**src/rtl/mc_sequencer.sv**
```systemverilog
// Multi-cycle MIPS control sequencer: FETCH/DECODE/EXEC/[MEM]/WB with sticky HALT on faults.
// Latency: 4 cycles per ALU instruction, 5 per load/store, plus one cycle per ack delay.
// Backpressure: waits in FETCH/MEM on imem_ack/dmem_ack; bounded by TIMEOUT (0 = unbounded).
module mc_sequencer #(
  parameter int unsigned TIMEOUT = 255
) (
  input  logic        clk,
  input  logic        rst_n,
  input  logic        run,
  output logic        imem_req,
  input  logic        imem_ack,
  input  logic [31:0] imem_rdata,
  output logic [31:0] ir,
  input  logic        dec_illegal,
  input  logic        dec_mem_rren,
  input  logic        dec_mem_wren,
  input  logic        dec_gp_we,
  output logic        dmem_req,
  output logic        dmem_we,
  input  logic        dmem_ack,
  output logic        alu_en,
  output logic        gp_we_out,
  output logic        pc_we,
  output logic [2:0]  state,
  output logic [1:0]  halt_cause,
  output logic [31:0] retired
);

  // Wait counter only needs to reach TIMEOUT-1 before the fault fires.
  localparam int CW = (TIMEOUT < 2) ? 1 : $clog2(TIMEOUT + 1);
  localparam logic [CW-1:0] WAIT_LAST = CW'(TIMEOUT - 1);

  typedef enum logic [2:0] {
    S_IDLE   = 3'b000,
    S_FETCH  = 3'b001,
    S_DECODE = 3'b010,
    S_EXEC   = 3'b011,
    S_MEM    = 3'b100,
    S_WB     = 3'b101,
    S_HALT   = 3'b111
  } state_e;

  state_e          state_q, state_d;
  logic [31:0]     ir_q, ir_d;
  logic [31:0]     retired_q, retired_d;
  logic [1:0]      cause_q, cause_d;
  logic [CW-1:0]   wait_q, wait_d;
  logic            rren_q, rren_d;
  logic            wren_q, wren_d;
  logic            gpwe_q, gpwe_d;
  logic            wait_expired;

  // Fault fires on the cycle the counter would reach TIMEOUT; an ack in that cycle wins.
  assign wait_expired = (TIMEOUT != 0) && (wait_q == WAIT_LAST);

  // State register plus the datapath registers it owns.
  always_ff @(posedge clk or negedge rst_n) begin
    if (!rst_n) begin
      state_q   <= S_IDLE;
      ir_q      <= '0;
      retired_q <= '0;
      cause_q   <= 2'b00;
      wait_q    <= '0;
      rren_q    <= 1'b0;
      wren_q    <= 1'b0;
      gpwe_q    <= 1'b0;
    end else begin
      state_q   <= state_d;
      ir_q      <= ir_d;
      retired_q <= retired_d;
      cause_q   <= cause_d;
      wait_q    <= wait_d;
      rren_q    <= rren_d;
      wren_q    <= wren_d;
      gpwe_q    <= gpwe_d;
    end
  end

  // Next-state selection.
  always_comb begin
    state_d = state_q;
    unique case (state_q)
      S_IDLE:   if (run) state_d = S_FETCH;
      S_FETCH:  begin
        if (imem_ack)          state_d = S_DECODE;
        else if (wait_expired) state_d = S_HALT;
      end
      S_DECODE: state_d = dec_illegal ? S_HALT : S_EXEC;
      S_EXEC:   state_d = (rren_q || wren_q) ? S_MEM : S_WB;
      S_MEM:    begin
        if (dmem_ack)          state_d = S_WB;
        else if (wait_expired) state_d = S_HALT;
      end
      S_WB:     state_d = run ? S_FETCH : S_IDLE;
      S_HALT:   state_d = S_HALT;
      default:  state_d = S_IDLE;
    endcase
  end

  // Datapath next values: IR capture, decoder flag latch, fault cause, retire count, wait counter.
  always_comb begin
    ir_d      = ir_q;
    retired_d = retired_q;
    cause_d   = cause_q;
    rren_d    = rren_q;
    wren_d    = wren_q;
    gpwe_d    = gpwe_q;
    wait_d    = '0;
    if (state_q == S_FETCH && imem_ack) ir_d = imem_rdata;
    if (state_q == S_DECODE) begin
      rren_d = dec_mem_rren;
      wren_d = dec_mem_wren;
      gpwe_d = dec_gp_we;
      if (dec_illegal) cause_d = 2'b01;
    end
    if (state_q == S_FETCH && !imem_ack && wait_expired) cause_d = 2'b10;
    if (state_q == S_MEM && !dmem_ack && wait_expired)   cause_d = 2'b11;
    if (state_q == S_WB) retired_d = retired_q + 32'd1;
    // Counter runs only while staying in a wait state; any entry clears it.
    if ((state_q == S_FETCH || state_q == S_MEM) && state_d == state_q)
      wait_d = wait_q + CW'(1);
  end

  // Outputs decoded purely from registered state.
  always_comb begin
    imem_req  = (state_q == S_FETCH);
    dmem_req  = (state_q == S_MEM);
    dmem_we   = (state_q == S_MEM) && wren_q;
    alu_en    = (state_q == S_EXEC);
    pc_we     = (state_q == S_WB);
    gp_we_out = (state_q == S_WB) && gpwe_q;
    state     = state_q;
    ir        = ir_q;
    halt_cause = cause_q;
    retired   = retired_q;
  end

endmodule

```
**config.mk**
```make
export PLATFORM = asap7
export DESIGN_NAME = mc_sequencer
export DESIGN_NICKNAME = d
export VERILOG_FILES = /design/src/rtl/mc_sequencer.sv
export SDC_FILE = /design/constraint.sdc
export NUM_CORES = 1
export LEC_CHECK = 0
export BUFFER_PORTS_ARGS = -buffer_cell BUFx2_ASAP7_75t_R
export CAP_MARGIN = 10
export CELL_PAD_IN_SITES_DETAIL_PLACEMENT = 1
export CELL_PAD_IN_SITES_GLOBAL_PLACEMENT = 1
export CORE_AREA = 1 1 13.3 13.5
export CORNER = TC
export CTS_CLUSTER_SIZE = 30
export DETAILED_ROUTE_END_ITERATION = 12
export DIE_AREA = 0 0 14.3 14.5
export GPL_TIMING_DRIVEN = 0
export PLACE_DENSITY_LB_ADDON = 0.1
export SLEW_MARGIN = 20
export SYNTH_ARGS = -nofsm -noshare
export SYNTH_HDL_FRONTEND = slang
export SYNTH_SLANG_ARGS = --single-unit
```
**constraint.sdc**
```tcl
# times in ps, capacitances in fF
create_clock -name clk -period 270 [get_ports clk]
set_input_delay 54 -clock clk [delete_from_list [all_inputs] [get_ports clk]]
set_output_delay 54 -clock clk [all_outputs]
set_load 5 [all_outputs]
```
==> results of run 1 <==
logic make-up (layout without fill, tap and decap cells):
family	count (synthesis)	count (layout)	synth area share, %
AND/OR/NAND/NOR	115	115	18.86
buffers and inverters	93	285	8.527
flip-flops	80	80	53.75
AO/OA/AOI/OAI	53	53	9.044
XOR/XNOR	34	34	9.742
other	1	80	0.07752
path summary, 6_finish.rpt:
path,startpoint,endpoint,slack [ps],depth (start not counted)
worst min-delay path,rst_n,retired[25],7,2
worst min register to register,retired[31],retired[31],66,2
max in group asynchronous,rst_n,retired[1],153,4
worst max-delay path,state[1],imem_req,-42,7
worst max register to register,retired[13],retired[25],-36,6
min in group clk,dec_gp_we,gpwe_q,7,2
cell usage in the layout, fill, tap and decap left out, types with 2 or more instances in the layout:
cell type / Yosys / final
BUFx2: 13 / 112
DFFASRHQNx1: 80 / 80
TIEHIx1: 1 / 80
INVx1: 73 / 71
BUFx3: 2 / 52
AO21x1: 41 / 41
AND3x1: 39 / 39
XNOR2x2: 28 / 28
BUFx6f: 1 / 20
OR3x1: 20 / 20
OR4x1: 20 / 20
NOR2x1: 13 / 13
BUFx4: 0 / 9
BUFx12f: 0 / 7
OR5x1: 4 / 4
NAND2x1: 5 / 4
OR2x2: 4 / 4
OAI21x1: 4 / 4
AND4x1: 5 / 4
AND2x2: 3 / 3
XOR2x2: 3 / 3
XNOR2x1: 3 / 3
INVx2: 2 / 2
INVx3: 0 / 2
INVx4: 0 / 2
AOI21x1: 2 / 2
OA21x2: 2 / 2
OA211x2: 2 / 2
BUFx4f: 2 / 2
BUFx10: 0 / 2
BUFx16f: 0 / 2
per-layer routing:
metal  vias to the layer above  track usage [%]  part of all wire [%]
M1                        1666                -                     -
M4                          76            2.056                   5.5
M5                           0            3.192                   4.7
M2                        2477            17.78                    40
M6                           0                0                     0
M3                         199            15.79                    49
M7                           -                0                     0
sequential cells by signal, summed over array words and instances, names as in the netlist:
| name | cells |
|---|---|
| state | 3 |
| rren_q | 1 |
| halt_cause | 2 |
| wait_q | 8 |
| retired | 32 |
| gpwe_q | 1 |
| wren_q | 1 |
| ir | 32 |
report_power, final:
group	internal (mW)	switching, mW
registers	0.407	0.0375
clock network	0.112	0.126
logic	0.418	0.474
repair_timing:
item,4_1_cts,5_1_grt
resized for setup,36,26
gates cloned,0,3
hold buffers,1,0
hold endpoints to repair,25,0
setup endpoints to repair,69,74
setup buffers,38,21
pin swaps,17,50
cell type report:
cell class                 instances  area (µm²)
tap                               92       2.683
clock buffer                      13       1.575
clock inverter                     3      0.2624
multi-input combinational        202       21.32
buffer                            18       2.552
tie                               80       3.499
timing repair buffer             176       15.72
fill                            1084       70.93
sequential                        80       30.33
inverter                          75       3.383
==> run metrics, run 1 <==
failing checks=setup timing; cell taking the most area after synthesis=DFFASRHQNx1; cell family with most CP delay=buffers and inverters; Root Driver=BUFx4; initial core utilization=37.06%; Clock Tree Buf Depth=2; Pre-Repair DR Iteration Count=2; total power=1.575 mW; core area=152.2 µm²; dpl cell area=71.72 µm²; Die Span X=14.30 µm; IO Pins=116; CTS tree=done; final hold slack=7.325 ps; post-route antenna net violation count=0; Min-Delay Path Class=in -> async; Reg clk slew, reported paths=26 ps; slowest CP cell=DFFASRHQNx1; CP Class=reg -> out; worst path bufs/invs=6; cell with the most instances after synthesis=DFFASRHQNx1; Post-synth ARST share=100.0%; Worst Clk Skew=3.980 ps; sequential fraction of the synthesis area=53.75%; CP max FO=6; PD cells=19370 mW/mm²; peak supply drop=6001 µV; Final Hold Violating Endpoints=0; first-pass GRT wire length=2114 µm; M3 Wirelength=661 µm; Final Critical Period=311.8 ps; Synth Flop Type=DFFASRHQNx1; Yosys cell types=29; vias in the first global route=4355; Worst setup EP type=primary output; WL/cell=1.821 µm; synthesized area per cell=0.1501 µm²; status=complete, but fails checks; Synth Cell Area=56.43 µm²; fin nets=683; Leak Pwr=69.19 nW; Final Wtd Congestion=0.5316; initial DRC count=107; Overall Global Routing Usage=7.929%; max-slew violation count=0; H-tree levels=3; Finished Layout Cells=739; M2 WL=545 µm; vias per cell=5.978; GRT Residual Overflow=0; detailed-route via count=4418; Worst path most repeated cell=BUFx6f; Slew Limit Headroom=72.34%; largest net degree at the start of global routing=33; Post-DP HPWL=950.8 µm; I/O Buffers=114; fin crit share=115.5%; clock sinks=80; Yosys top cell area share=53.75%; total negative slack=-1557 ps; Synth area leaders=DFFASRHQNx1, XNOR2x2, AO21x1, AND3x1, INVx1; MaxCap Viol Count=0; DRT Wirelength=1346 µm; pre-CTS setup slack=-57.88 ps; FF+latch count, synth=80; most frequent cells after synthesis=DFFASRHQNx1, INVx1, AO21x1; share of layout cells above drive strength 1=40.19%; crit path DAT=258 ps; DP Cell Count=663; RSZ-0062 raised after global routing=yes; post-route cell area=81.31 µm²; Worst path max stage delay=61 ps; residual DRC count=0; CP Cell Sequence=BUFx6f -> INVx4 -> BUFx6f -> OR3x1 -> INVx2 -> BUFx6f -> BUFx12f; Cells after Synth=376; f_max=3.208 GHz; num rows=46; P&R area growth vs syn=44.11%; Die Height=14.50 µm; Layout Utilization=53.41%; Skew-Pair Late Insertion Delay=64 ps; CP startpoint kind=register; Final WS setup=-41.77 ps; die area=207.4 µm²; Inserted Diodes=0; Num CTS Buffers=9; Slew @ Worst Pin=88.50 ps; Synthesis Warnings=1; M4 wire length=74 µm; CP Data Required Time=216 ps; setup violators final=72
Note: power is estimated with default switching activity, not from simulation.
==> run 2, diff against run 1 <==
--- a/config.mk
+++ b/config.mk
@@ -15,7 +15,7 @@
 export DETAILED_ROUTE_END_ITERATION = 12
 export DIE_AREA = 0 0 14.3 14.5
 export GPL_TIMING_DRIVEN = 0
-export PLACE_DENSITY_LB_ADDON = 0.1
+export PLACE_DENSITY = 0.81
 export SLEW_MARGIN = 20
 export SYNTH_ARGS = -nofsm -noshare
 export SYNTH_HDL_FRONTEND = slang
==> run 2 against run 1 <==
Effect of this change: the flow still finishes with violations (setup timing); routed wire length rose by 0.59%; clock power hardly changed; utilization fell by 1.4 points; critical path depth unchanged; clock skew is 0.28 ps higher; register-to-register slack worse by 4 ps; sequential cell count did not move; combinational power is 11% lower; first-iteration DRC count down 14%; hold slack got worse by 1.9 ps; cell count down 1.2%; non-clock buffer count shrank 9; critical endpoint unchanged.
==> run metrics, run 2 (same netlist as run 1, synthesis figures left out) <==
status=complete, but fails checks; failing checks=setup timing; Root Driver=BUFx4; Worst path max stage delay=62 ps (about the same); fin nets=674 (-1.3%); die area=207.4 µm² (unchanged); Pre-Repair DR Iteration Count=4 (+2); initial core utilization=37.06% (unchanged); residual DRC count=0 (unchanged); vias in the first global route=4389 (+0.78%); Finished Layout Cells=730 (-1.2%); H-tree levels=3 (unchanged); crit path DAT=258 ps (about the same); I/O Buffers=114 (unchanged); setup violators final=75 (+4.2%); Overall Global Routing Usage=8.129% (+0.20 points); Skew-Pair Late Insertion Delay=65 ps (about the same); Worst Clk Skew=4.260 ps (+0.2795 ps); P&R area growth vs syn=40.39%; CP Cell Sequence=BUFx6f -> INVx4 -> BUFx6f -> OR3x1 -> INVx2 -> BUFx6f -> BUFx12f; fin crit share=115.5% (about the same); final hold slack=5.441 ps (-1.885 ps); Die Span X=14.30 µm (unchanged); Slew Limit Headroom=72.65% (+0.30 points); CP Class=reg -> out; GRT Residual Overflow=0 (unchanged); worst path bufs/invs=6 (unchanged); clock sinks=80 (unchanged); CP max FO=5 (-1); register area=30.33 µm² (unchanged); CTS tree=done; Num CTS Buffers=9 (unchanged); leading cell type in the layout, fill and taps excluded=BUFx2; initial DRC count=92 (-14%); area occupied by multi-input gates=21.37 µm² (+0.27%); RSZ-0062 raised after global routing=yes; Leak Pwr=65.02 nW (-6.0%); DP Cell Count=663 (unchanged); PD cells=18670 mW/mm² (-3.6%); most frequent cells in the layout=BUFx2, DFFASRHQNx1, TIEHIx1; post-route antenna net violation count=0 (unchanged); num rows=46 (unchanged); peak supply drop=5230 µV (-13%); CP Data Required Time=216 ps (about the same); MaxCap Viol Count=0 (unchanged); Layout Utilization=52.03% (-1.4 points); slowest CP cell=DFFASRHQNx1; DRT Wirelength=1354 µm (+0.59%); Final WS setup=-41.97 ps (-0.1971 ps); Die Height=14.50 µm (unchanged); max-slew violation count=0 (unchanged); vias per cell=6.005 (+0.45%); detailed-route via count=4384 (-0.77%); Final Critical Period=312.0 ps (+0.1971 ps); Clock Tree Buf Depth=2 (unchanged); Min-Delay Path Class=in -> async; Slew @ Worst Pin=87.53 ps (-0.9670 ps); Worst path most repeated cell=BUFx6f; Worst setup EP type=primary output; Inserted Diodes=0 (unchanged); Final Wtd Congestion=0.5526 (+4.0%); Fill cells=1097 (+1.2%); first-pass GRT wire length=2157 µm (+2.0%); largest net degree at the start of global routing=31 (-6.1%); IO Pins=116 (unchanged); f_max=3.205 GHz (about the same); total negative slack=-1250 ps (+307.7 ps); WL/cell=1.855 µm (+1.8%); CP startpoint kind=register; cell family with most CP delay=buffers and inverters; core area=152.2 µm² (unchanged); Reg clk slew, reported paths=25 ps (about the same); Post-DP HPWL=978.9 µm (+3.0%); share of layout cells above drive strength 1=39.66% (-0.53 points); Final Hold Violating Endpoints=0 (unchanged)
-- run 2: per-layer routing --
metal  wire (µm)  GRT usage, %
M2           500         16.61
M3           687         16.81
M4            83         2.754
M5            83         3.611
M6             0             0
M7             0             0
-- run 2: final cells by class --
class,count,area share [%]
Buffer,18,2.558
Tap cell,92,3.387
Clock buffer,13,2.025
Timing Repair Buffer,167,17.72
Sequential cell,80,38.28
Inverter,75,4.307
Tie cell,80,4.417
Clock inverter,3,0.3129
Multi-Input combinational cell,202,26.98
-- run 2: through the flow --
stage	power (mW)	setup slack, ps	instance area [µm²]
floorplan	0.9838	-42.37	60.07
global route	1.532	-53.42	79.21
finish	1.479	-41.97	79.21
CTS	1.474	-42.75	77.77
global placement	1.150	-52.35	71.06
detailed placement	1.163	-55.49	71.72
-- run 2: final timing paths --
kind	endpoint	slack, ps	depth (start not counted)	from
max	imem_req	-42	7	state[1]
min	ir[6]	5	2	rst_n
max reg2reg	retired[25]	-40	6	retired[5]
min reg2reg	retired[31]	66	2	retired[31]
max in group asynchronous	retired[28]	157	4	rst_n
min in group clk	rren_q	7	2	dec_mem_rren
-- run 2: power by group --
group | internal [mW] | leakage, nW | switching [mW]
logic | 0.340 | 50.2 | 0.453
registers | 0.407 | 12.5 | 0.0395
clock network | 0.115 | 2.34 | 0.124
total | 0.862 | 65.0 | 0.617
-- run 2: repair_timing --
action / CTS / global route
setup buffers: 39 / 12
endpoints found under the setup margin: 70 / 77
endpoints found under the hold margin: 23 / 0
pin swaps: 27 / 11
resized for setup: 27 / 14
hold buffers: 1 / 0
==> run 3, diff against run 2 <==
--- a/config.mk
+++ b/config.mk
@@ -9,11 +9,12 @@
 export CAP_MARGIN = 10
 export CELL_PAD_IN_SITES_DETAIL_PLACEMENT = 1
 export CELL_PAD_IN_SITES_GLOBAL_PLACEMENT = 1
-export CORE_AREA = 1 1 13.3 13.5
+export CORE_AREA = 2 2 14.3 14.5
 export CORNER = TC
 export CTS_CLUSTER_SIZE = 30
 export DETAILED_ROUTE_END_ITERATION = 12
-export DIE_AREA = 0 0 14.3 14.5
+export DIE_AREA = 0 0 16.3 16.5
+export GPL_ROUTABILITY_DRIVEN = 1
 export GPL_TIMING_DRIVEN = 0
 export PLACE_DENSITY = 0.81
 export SLEW_MARGIN = 20
==> run 3 against run 2 <==
Effect of this change: utilization rose by 1.6 points; cell count shrank 0.41%; critical endpoint unchanged; via count is 0.36% lower; worst setup slack got worse by 2.7 ps; first-iteration DRC count rose by 2.2%; sequential cell count unchanged; die area increased by 30%; the run still ends with setup timing unresolved; global-route usage fell by 1.5 points; final area is 0.35% higher; register-to-register slack about the same.
==> run metrics, run 3 (same netlist as run 1, synthesis figures left out) <==
Overall Global Routing Usage=6.594% (-1.5 points); first-pass GRT wire length=2246 µm (+4.1%); detailed-route via count=4368 (-0.36%); max-slew violation count=0 (unchanged); CP max FO=7 (+2); Reg clk slew, reported paths=26 ps (about the same); I/O Buffers=114 (unchanged); Root Driver=BUFx4; area occupied by multi-input gates=21.49 µm² (+0.55%); clock network power share=14.1% (-2.0 points); Clock Tree Buf Depth=2 (unchanged); Slew @ Worst Pin=100.7 ps (+13.13 ps); largest net degree at the start of global routing=32 (+3.2%); vias per cell=6.008 (about the same); MaxCap Viol Count=0 (unchanged); Worst path max stage delay=62 ps (about the same); most frequent cells in the layout=BUFx2, DFFASRHQNx1, TIEHIx1; internal power=0.8659 mW (+0.41%); register area=30.33 µm² (unchanged); Worst Clk Skew=4.331 ps (+0.07093 ps); failing checks=setup timing; residual DRC count=0 (unchanged); DRT Wirelength=1477 µm (+9.1%); sw power=0.6288 mW (+2.0%); sw frac=42.07% (+0.38 points); Final Hold Violating Endpoints=0 (unchanged); crit path DAT=261 ps (+3 ps); cell family with most CP delay=buffers and inverters; Slew Limit Headroom=68.54% (-4.1 points); fin nets=673 (-0.15%); WL/cell=2.032 µm (+9.5%); post-route antenna net violation count=0 (unchanged); IO Pins=116 (unchanged); CP Data Required Time=216 ps (about the same); Skew-Pair Late Insertion Delay=64 ps (about the same); Leak Pwr=65.90 nW (+1.4%); Final WS setup=-44.64 ps (-2.670 ps); clock sinks=80 (unchanged); Reg power frac=29.9% (-0.3 points); Gate power share=55.9% (+2.2 points); worst path bufs/invs=6 (unchanged); fin crit share=116.5% (+0.99 points); setup violators final=73 (-2.7%); CTS tree=done; vias in the first global route=4338 (-1.2%); Final Critical Period=314.6 ps (+2.670 ps); num rows=45 (-2.2%); DP Cell Count=661 (-0.30%); pre-CTS setup slack=-53.81 ps (+1.674 ps); Min-Delay Path Class=in -> reg; Worst setup EP type=primary output; total power=1.495 mW (+1.1%); CP Cell Sequence=BUFx6f -> INVx3 -> BUFx6f -> OR3x1 -> INVx2 -> BUFx6f -> BUFx12f; final hold slack=6.662 ps (+1.222 ps); Inserted Diodes=0 (unchanged); PD cells=18800 mW/mm² (+0.71%); peak supply drop=4438 µV (-15%); CP Class=reg -> out; Die Height=16.50 µm (+14%); initial core utilization=38.05% (+0.99 points); Pre-Repair DR Iteration Count=3 (-1); share of layout cells above drive strength 1=39.72% (+0.062 points); slowest CP cell=DFFASRHQNx1; Fill cells=1056 (-3.7%); P&R area growth vs syn=40.88%; Final Wtd Congestion=0.5548 (+0.40%); GRT Residual Overflow=0 (unchanged); Num CTS Buffers=9 (unchanged); Die Span X=16.30 µm (+14%); core area=148.3 µm² (-2.6%); Finished Layout Cells=727 (-0.41%); H-tree levels=3 (unchanged); CP startpoint kind=register; initial DRC count=94 (+2.2%); RSZ-0062 raised after global routing=yes; Worst path most repeated cell=BUFx6f; die area=269.0 µm² (+30%); f_max=3.178 GHz (-0.85%); Post-DP HPWL=1104 µm (+13%); leading cell type in the layout, fill and taps excluded=BUFx2; status=complete, but fails checks
[run 3: cell types whose count changed in the layout (fill, tap and decap cells not counted), sizes merged]
cell,delta
INV,+2
BUF,-3
[run 3: path summary, 6_finish.rpt]
kind	from	endpoint	slack [ps]	cells after the start
setup / recovery	state[1]	imem_req	-45	7
hold / removal	dec_gp_we	gpwe_q	7	2
setup reg to reg	retired[4]	retired[28]	-41	6
hold reg to reg	retired[31]	retired[31]	67	2
max in group asynchronous	rst_n	retired[25]	181	3
min in group asynchronous	rst_n	wren_q	12	2
[run 3: power groups by stage]
stage          Sequential, mW  Clock (mW)  Combinational, mW
6_report                0.447       0.211              0.836
5_1_grt                 0.453       0.227              0.872
4_1_cts                 0.448       0.216              0.787
3_5_place_dp            0.463           0              0.705
3_3_place_gp            0.460           0              0.695
2_1_floorplan           0.455           0              0.528
[run 3: layout make-up]
class | count | area share, %
Tap cell | 90 | 3.302
Inverter | 75 | 4.219
Clock inverter | 5 | 0.4585
Multi-Input combinational cell | 202 | 27.04
Tie cell | 80 | 4.402
Timing Repair Buffer | 167 | 18.27
Clock buffer | 11 | 1.504
Sequential cell | 80 | 38.15
Buffer | 17 | 2.660
[run 3: repair_timing]
| action | CTS | global route |
|---|---|---|
| endpoints found under the setup margin | 71 | 77 |
| hold buffers | 1 | 0 |
| cloned | 0 | 3 |
| gates resized for setup | 30 | 29 |
| hold endpoints to repair | 17 | 0 |
| pin swaps | 29 | 37 |
| setup buffers | 38 | 12 |
[run 3: stage by stage]
stage	utilization (%)	setup TNS, ps	cell area, µm²
after floorplan	-	-412.2	60.07
after detailed placement	48.29	-1218	71.60
final	53.61	-1613	79.49
after global placement	47.89	-1058	71.00
after global routing	53.61	-2140	79.49
after CTS	52.25	-1281	77.48
[run 3: worst reg2reg max path, delay by kind of cell (launching register included)]
family                    cells  stage delay [ps]
and+or+nand+nor               4              175
DFF                           1               66
xor gates and xnor gates      1               30
buffers and inverters         1               24
[run 3: routing by layer]
metal / track usage, % / vias up / routed length (µm)
M1: - / 1645 / -
M2: 13.00 / 2400 / 519
M3: 13.63 / 236 / 739
M4: 2.310 / 87 / 119
M5: 3.284 / 0 / 99
M6: 0 / 0 / 0
M7: 0 / - / 0
